`config.mk`:
```
export PLATFORM = ihp-sg13g2
export DESIGN_NAME = alu_interface
export DESIGN_NICKNAME = d
export VERILOG_FILES = /design/src/rtl/alu_interface.sv
export SDC_FILE = /design/constraint.sdc
export NUM_CORES = 1
export LEC_CHECK = 0
export BUFFER_PORTS_ARGS = -buffer_cell sg13g2_buf_4
export CAP_MARGIN = 10
export CORE_MARGIN = 25
export CORE_UTILIZATION = 25
export DETAILED_ROUTE_END_ITERATION = 8
export PLACE_DENSITY = 0.55
export SYNTH_ARGS = -nofsm -noshare
export SYNTH_HDL_FRONTEND = slang
export SYNTH_SLANG_ARGS = --single-unit
export TNS_END_PERCENT = 5
```
`constraint.sdc`:
```
create_clock -name clk -period 1.77 [get_ports clk]
set_input_delay 0.0885 -clock clk [delete_from_list [all_inputs] [get_ports clk]]
set_output_delay 0.0885 -clock clk [all_outputs]
set_load 0.01 [all_outputs]
```
`src/rtl/alu_interface.sv`:
```
// Byte-serial front end for a combinational ALU: collects two operands and an
// opcode from the receiver, then hands the ALU result to the transmitter.
//
// state   | meaning
// GET_A   | waiting for first operand byte
// GET_B   | waiting for second operand byte
// GET_OP  | waiting for opcode byte
// EXEC    | one cycle for the ALU output to settle, result captured at its end
// WAIT_TX | result handed to transmitter, waiting for tx_done
module alu_interface #(
    parameter int N_BITS  = 8,
    parameter int OP_BITS = 6
) (
    input  logic               clk,
    input  logic               reset,
    input  logic [7:0]         rx_data,
    input  logic               rx_done,
    input  logic [N_BITS-1:0]  alu_result,
    input  logic               tx_done,
    output logic [N_BITS-1:0]  d0,
    output logic [N_BITS-1:0]  d1,
    output logic [OP_BITS-1:0] opcode,
    output logic [7:0]         tx_data,
    output logic               tx_start,
    output logic               busy,
    output logic               rx_drop
);

    typedef enum logic [2:0] {
        GET_A   = 3'd0,
        GET_B   = 3'd1,
        GET_OP  = 3'd2,
        EXEC    = 3'd3,
        WAIT_TX = 3'd4
    } state_t;

    state_t state, state_nxt;

    logic ld_a;
    logic ld_b;
    logic ld_op;
    logic ld_tx;
    logic drop;

    always_ff @(posedge clk or posedge reset) begin
        if (reset) begin
            state <= GET_A;
        end else begin
            state <= state_nxt;
        end
    end

    always_comb begin
        state_nxt = state;
        case (state)
            GET_A:   if (rx_done) state_nxt = GET_B;
            GET_B:   if (rx_done) state_nxt = GET_OP;
            GET_OP:  if (rx_done) state_nxt = EXEC;
            EXEC:    state_nxt = WAIT_TX;
            WAIT_TX: if (tx_done) state_nxt = GET_A;
            default: state_nxt = GET_A;
        endcase
    end

    always_comb begin
        ld_a  = 1'b0;
        ld_b  = 1'b0;
        ld_op = 1'b0;
        ld_tx = 1'b0;
        drop  = 1'b0;
        busy  = 1'b0;
        case (state)
            GET_A:   ld_a  = rx_done;
            GET_B:   ld_b  = rx_done;
            GET_OP:  ld_op = rx_done;
            EXEC: begin
                ld_tx = 1'b1;
                drop  = rx_done;
                busy  = 1'b1;
            end
            WAIT_TX: begin
                drop  = rx_done;
                busy  = 1'b1;
            end
            default: ;
        endcase
    end

    // Operand/result registers hold across transactions; only reset clears them.
    always_ff @(posedge clk or posedge reset) begin
        if (reset) begin
            d0       <= '0;
            d1       <= '0;
            opcode   <= '0;
            tx_data  <= '0;
            tx_start <= 1'b0;
            rx_drop  <= 1'b0;
        end else begin
            if (ld_a)  d0     <= rx_data[N_BITS-1:0];
            if (ld_b)  d1     <= rx_data[N_BITS-1:0];
            if (ld_op) opcode <= rx_data[OP_BITS-1:0];
            if (ld_tx) tx_data <= 8'(alu_result);
            tx_start <= ld_tx;
            if (drop)  rx_drop <= 1'b1;
        end
    end

endmodule

```
After elaboration in Yosys (flattened, before gate mapping)
Index checks and enable logic that the tools add are counted.
W data, S select, Z words.
{"block": "totals", "ff_bits": 35, "input_bits": 20, "output_inout_bits": 33}
{"block": "op_classes", "eq_ne": 8, "n_mux": 11, "reduce_logical": 3}
{"cell": "$pmux W3 S5", "n": 1}
{"cell": "$mux W3", "n": 4}
{"cell": "$ne A2 B2 Y1 const B", "n": 4}
{"cell": "$eq A3 B2 Y1 const B", "n": 2}
{"cell": "$mux W1", "n": 6}
{"cell": "$reduce_and A4 Y1", "n": 1}
{"cell": "$eq A3 B1 Y1 const B", "n": 1}
{"cell": "$eq A3 B3 Y1 const B", "n": 1}
{"cell": "$logic_not A3 Y1", "n": 1}
{"cell": "$reduce_or A2 Y1", "n": 1}

Longest topological paths before layout
Gate-level depths: netlist of the first run.
{"block": "logic_depth", "ltp_word": 3, "mapped_depth": 3, "mapped_depth_nobuf": 3}

Least setup slack after synthesis of the first run
No wires, ideal clock.
{"block": "synth_path", "path_kind": "flip-flop to flip-flop", "startpoint": "register state[0]", "endpoint": "register opcode[0]", "setup_time_ps": 122, "arrival_time_ps": 696, "required_ps": 1648, "path_slack_ps": 953, "stages_incl_launch_ff": 4, "path_buffers": 0, "period_less_slack_ps": 817, "path_cell_list": "dfrbpq_1 > nand2b_2 > nor3_2 > mux2_1"}
{"block": "synth_between", "elab_chain_cells": 2}
{"element": "from (decl)", "line": "37", "source": "state_t state, state_nxt;"}
{"element": "from (signal assigned)", "line": "49", "source": "state <= state_nxt;"}
{"element": "$eq A3 B2 Y1", "line": "72", "source": "case (state)"}
{"element": "$mux W1", "line": "72"}
{"element": "to (signal assigned)", "line": "101", "source": "if (ld_op) opcode <= rx_data[OP_BITS-1:0];"}
{"element": "to (decl)", "line": "22", "source": "output logic [OP_BITS-1:0] opcode,"}
No other way between the ends.
A chain may end at the register's enable or synchronous reset.

Worst setup path after layout of the first run
{"block": "layout_path", "startpoint": "register state[2]", "endpoint": "output port busy"}
{"block": "layout_between", "elab_chain_cells": 3, "elab_cells_between_ends": 4, "classes_between": "2 x eq/ne; 1 x mux; 1 x reduce/logical"}
{"element": "$eq A3 B3 Y1 / $eq A3 B2 Y1 (equally long branches)", "line": "72"}
{"element": "$reduce_or A2 Y1 (no source line) *"}
{"element": "$mux W1 *", "line": "72"}
{"element": "to (decl)", "line": "25", "source": "output logic busy,"}
Mark *: on every way between the ends. The rest lies on a longest branch, timed or not.

==> results of run 1 <==
kinds of logic (layout without fill, tap and decap cells):
| logic type | Yosys count | count (layout) |
|---|---|---|
| flip-flops | 35 | 35 |
| multiplexers | 30 | 30 |
| AND/OR/NAND/NOR | 13 | 13 |
| AO/OA/AOI/OAI | 5 | 5 |
| buffers and inverters | 5 | 76 |
layout by cell type, fill, tap and decap left out, drive strengths merged:
cell and n:
buf 66, dlygate4sd3 1, dfrbpq 35, mux2 30
nor2b 2, nor2 1, nor3 1, a21oi 2
inv 9, or2 1, nand3b 1, nand2 5
o21ai 2, a21o 1, nand2b 2
final timing paths:
check                               from         end  slack (ps)
setup / recovery                state[2]        busy         550
hold / removal             alu_result[1]  tx_data[1]          50
setup reg to reg                state[2]  tx_data[6]         700
hold reg to reg                  rx_drop     rx_drop         290
max in group asynchronous          reset   opcode[2]        1270
min in group asynchronous          reset       d0[5]         210
routing by layer:
layer,GRT usage,part of all wire
Metal5,0,0
Metal2,0.0788,0.49
Metal3,0.0624,0.51
Metal4,0,0.0065
area by class of cell:
type | instances | area share
clock inverter | 5 | 0.00792
sequential | 35 | 0.499
inverter | 4 | 0.00634
clock buffer | 9 | 0.0380
timing repair buffer | 58 | 0.235
multi-input combinational | 48 | 0.213
report_power, final:
part	internal (mW)	switching, mW
logic	0.629	0.340
registers	1.59	0.158
clock network	0.194	0.185
through the flow:
stage               hold slack [ps]  std cells  setup slack [ps]   util  cell area, um^2
floorplan                       170         88               866      -             2480
global placement                248        144               753  0.349             3260
detailed placement              246        144               696  0.349             3260
CTS                            1.89        158               500  0.366             3420
global route                   27.6        159               418  0.368             3430
finish                         52.0        159               545  0.368             3430
flip-flops by register name, summed over array words and instances (netlist names):
register  count
d0            8
d1            8
tx_data       8
opcode        6
state         3
rx_drop       1
tx_start      1
repair_timing:
item / 4_1_cts / 5_1_grt
hold buffers: 0 / 1
endpoints found under the setup margin: 0 / 0
resized for setup: 0 / 0
endpoints found under the hold margin: 0 / 1
setup buffers: 0 / 0
==> results.ini, run 1 <==
[sta]
post-route-period-util = 0.692
timing.fmax_mhz = 817
worstMarginPinSlew_ps = 361
hold_viol = 0
rsz0062_at_grt = false
finClkSkew_ps = 2.34
finalSetupTns_ps = 0
fin_crit_ps = 1220
slew_violations = 0
drv_fanout = 0
slew_headroom = 0.856
setup_viol = 0

[clock_tree]
path_clk_slew_ps = 40
clk_latency_ps = 220
cts.htree.levels = 3
cts_buffers = 9
clock-sinks = 35
tritoncts = done
cts_buffer_depth = 2
root_buffer = buf_4

[critical_path]
path_cells = nand3b_1 -> o21ai_1 -> buf_4
critPathLaunchType = flip-flop
reg2reg_depth = 3
crit_fanout = 7
cp_num_cells = 3
end_kind = primary output
critical_path_arrival_ps = 1140
slowest_delay_ps = 360
crit_slowest_cell = nand3b_1
worst_ep_required_time_ps = 1680
critPathKind = reg -> out
crit_buf_inv = 1
cp_top_family = simple AND/OR/NAND/NOR gates

[yosys]
syn-num-nets = 108
synth_most_common_cell = dfrbpq_1
synthTopCellsByCount = dfrbpq_1, mux2_1, inv_1
yosys.cell_types.count = 16
syn_inst = 88
synth.cell_area_um2 = 2480
synth_top_area_frac = 0.692
syn_area_per_cell_um2 = 28.2
yosys_warnings = 1
synth_area_leader_cell = dfrbpq_1
ys.flop_type = dfrbpq_1
synth_xor_area_frac = 0
synth_seq_area_share = 0.692
yosys.area_share.simple = 0.0564
synth_area_leaders = dfrbpq_1, mux2_1, nor2b_2, inv_1, nand2_1
synth-compound-area-share = 0.0198
yosys-mux-area-fraction = 0.220
synth_comb_area_leader = multiplexers
ys_ff_latch = 35

[layout]
syn_to_final_growth_pct = 38.6
area.sequential_um2 = 1710
multiInputGateArea_um2 = 733
nNetsFinal = 176
num_antenna_cells = 0
drive_above_1_share = 0.428
nFillCells = 579

[power]
cellLeakagePower_nw = 394
power_density_nw_per_um2 = 903
p_total_mw = 3.10
ir_worst_vdd_v = 0.00619

[floorplanning]
die_width_um = 150
nWellTaps = 0
rows = 25
die_h_um = 150
dieArea_um2 = 22400
ios = 53
core_area_um2 = 9340
initial_utilization = 0.265

[detailed_routing]
wl_metal3_um = 2750
via_per_inst = 5.54
firstDrtPassIters = 4
routedLengthmetal2_um = 2630
wl_per_cell_um = 34.1
finalWirelength_um = 5410
drt_iter0_markers = 36
vias = 881
drc = 0
antenna_left = 0
metal4_length_um = 35

[grt]
grt_pass1_vias = 971
antenna_found_initial = 0
grt_use_total = 0.0349
overflow = 0
grt_pass1_wl_um = 7710
grt_max_degree = 9

[placement]
place_congestion = 0.568
io_buffers = 52
dp_hpwl_um = 4420

[hold_path]
min_path_type = in -> reg
whs_path_depth = 2

[run]
max-cap-violations = 0

[run_status]
status = finished clean

(Power assumes the default switching activity.)
==> run 2, diff against run 1 <==
clock period = 1.2 ns   (was 1.77 ns; I/O delays follow)
==> results.ini, run 2 (same netlist as run 1, synthesis figures left out) <==
[critical_path]
critPathKind = reg -> out
critPathLaunchType = flip-flop
end_kind = primary output
critical_path_arrival_ps = 910  ; -230 ps
worst_ep_required_time_ps = 1140  ; -540 ps
reg2reg_depth = 3  ; unchanged
crit_fanout = 7  ; unchanged

[power]
p_total_mw = 4.60  ; +48%
cellLeakagePower_nw = 395  ; +0.16%
power_density_nw_per_um2 = 1320  ; +46%
ir_worst_vdd_v = 0.00611  ; -1.2%

[layout]
final_cell_mix = buf_4, dfrbpq_1, mux2_1
final_common_cell = buf_4
nNetsFinal = 181  ; +2.8%
num_antenna_cells = 0  ; unchanged
drive_above_1_share = 0.415  ; -0.0130
syn_to_final_growth_pct = 41.1
top_regs = d0 x8, d1 x8, tx_data x8

[clock_tree]
cts_buffers = 9  ; unchanged
cts_setup_buffers = 0  ; unchanged
post_cts_resized = 0  ; unchanged
clk_latency_ps = 230  ; about the same
tritoncts = done
cts_buffer_depth = 2  ; unchanged
root_buffer = buf_4
path_clk_slew_ps = 40  ; about the same
cts.htree.levels = 3  ; unchanged
clock-sinks = 35  ; unchanged

[grt]
overflow = 0  ; unchanged
grt_max_degree = 9  ; unchanged
grt_pass1_wl_um = 8140  ; +5.5%
grt_use_total = 0.0363  ; +0.00136
antenna_found_initial = 0  ; unchanged
grt_pass1_vias = 1018  ; +4.8%

[sta]
setup_viol = 0  ; unchanged
hold_ws_ps = 20.2  ; -31.7 ps
worstMarginPinSlew_ps = 294  ; -67.3 ps
finClkSkew_ps = 3.47  ; +1.13 ps
slew_headroom = 0.883  ; +0.0268
fin_crit_ps = 974
post-route-period-util = 0.811
rsz0062_at_grt = false
hold_viol = 0  ; unchanged
drv_fanout = 0  ; unchanged
timing.fmax_mhz = 1030
finalSetupTns_ps = 0  ; unchanged
slew_violations = 0  ; unchanged

[detailed_routing]
wl_metal3_um = 2650  ; -3.6%
drc = 0  ; unchanged
routedLengthmetal2_um = 2910  ; +10%
vias = 885  ; +0.45%
wl_per_cell_um = 33.9  ; -0.33%
via_per_inst = 5.40  ; -2.6%
antenna_left = 0  ; unchanged
finalWirelength_um = 5570  ; +2.8%
drt_iter0_markers = 53  ; +47%
firstDrtPassIters = 3  ; -1
metal4_length_um = 13  ; -63%

[run]
max-cap-violations = 0  ; unchanged

[floorplanning]
dieArea_um2 = 22400  ; unchanged
die_h_um = 150  ; unchanged
ios = 53  ; unchanged
initial_utilization = 0.265  ; unchanged
core_area_um2 = 9340  ; unchanged
die_width_um = 150  ; unchanged
nWellTaps = 0  ; unchanged
rows = 25  ; unchanged

[placement]
place_congestion = 0.567  ; about the same
dp_hpwl_um = 4590  ; +3.9%
io_buffers = 52  ; unchanged

[hold_path]
whs_path_depth = 2  ; unchanged
min_path_type = in -> reg

[run_status]
status = finished clean

[run 2: cell types whose count changed in the layout (fill, tap and decap cells not counted), sizes merged]
cell         change
buf              +2
dlygate4sd3      +3
[run 2: final timing paths]
check                      slack, ps         end     startpoint
setup / recovery                 230        busy       state[2]
hold / removal                    20  tx_data[1]  alu_result[1]
setup reg to reg                 250   opcode[1]       state[0]
hold reg to reg                  290     rx_drop        rx_drop
max in group asynchronous        720       d0[3]          reset
min in group asynchronous        170  tx_data[0]          reset
[run 2: layer usage]
layer | share of wire | GRT usage | vias to the layer above
Metal4 | 0.0023 | 0 | 0
Metal2 | 0.52 | 0.0884 | 400
Metal3 | 0.48 | 0.0598 | 4
Metal5 | 0 | 0 | -
Metal1 | - | - | 481
[run 2: worst max-delay path, cell delays in order, from the launching register on]
cell	delay (ps)
dfrbpq_1	230
nand3b_1	200
o21ai_1	110
buf_4	140
[run 2: repair_timing]
action	CTS	global route
hold buffers	1	3
setup endpoints to repair	0	0
endpoints found under the hold margin	1	3
[run 2: metrics by stage]
step / std cells / util / area, um^2 / setup slack [ps]
after floorplan: 88 / - / 2480 / 325
after global placement: 146 / 0.350 / 3270 / 336
final: 164 / 0.374 / 3500 / 226
after CTS: 161 / 0.369 / 3450 / 210
after global routing: 164 / 0.374 / 3500 / 121
after detailed placement: 146 / 0.350 / 3270 / 270
[run 2: final cells by class]
type | count | area, um^2
Fill cell | 563 | 5850
Sequential cell | 35 | 1710
Timing Repair Buffer | 63 | 871
Multi-Input combinational cell | 48 | 733
Clock buffer | 9 | 131
Clock inverter | 5 | 27.2
Inverter | 4 | 21.8
[run 2: power breakdown]
part / total, mW / switching, mW / internal [mW]
combinational: 1.45 / 0.513 / 0.934
clock: 0.570 / 0.283 / 0.287
sequential: 2.58 / 0.234 / 2.35
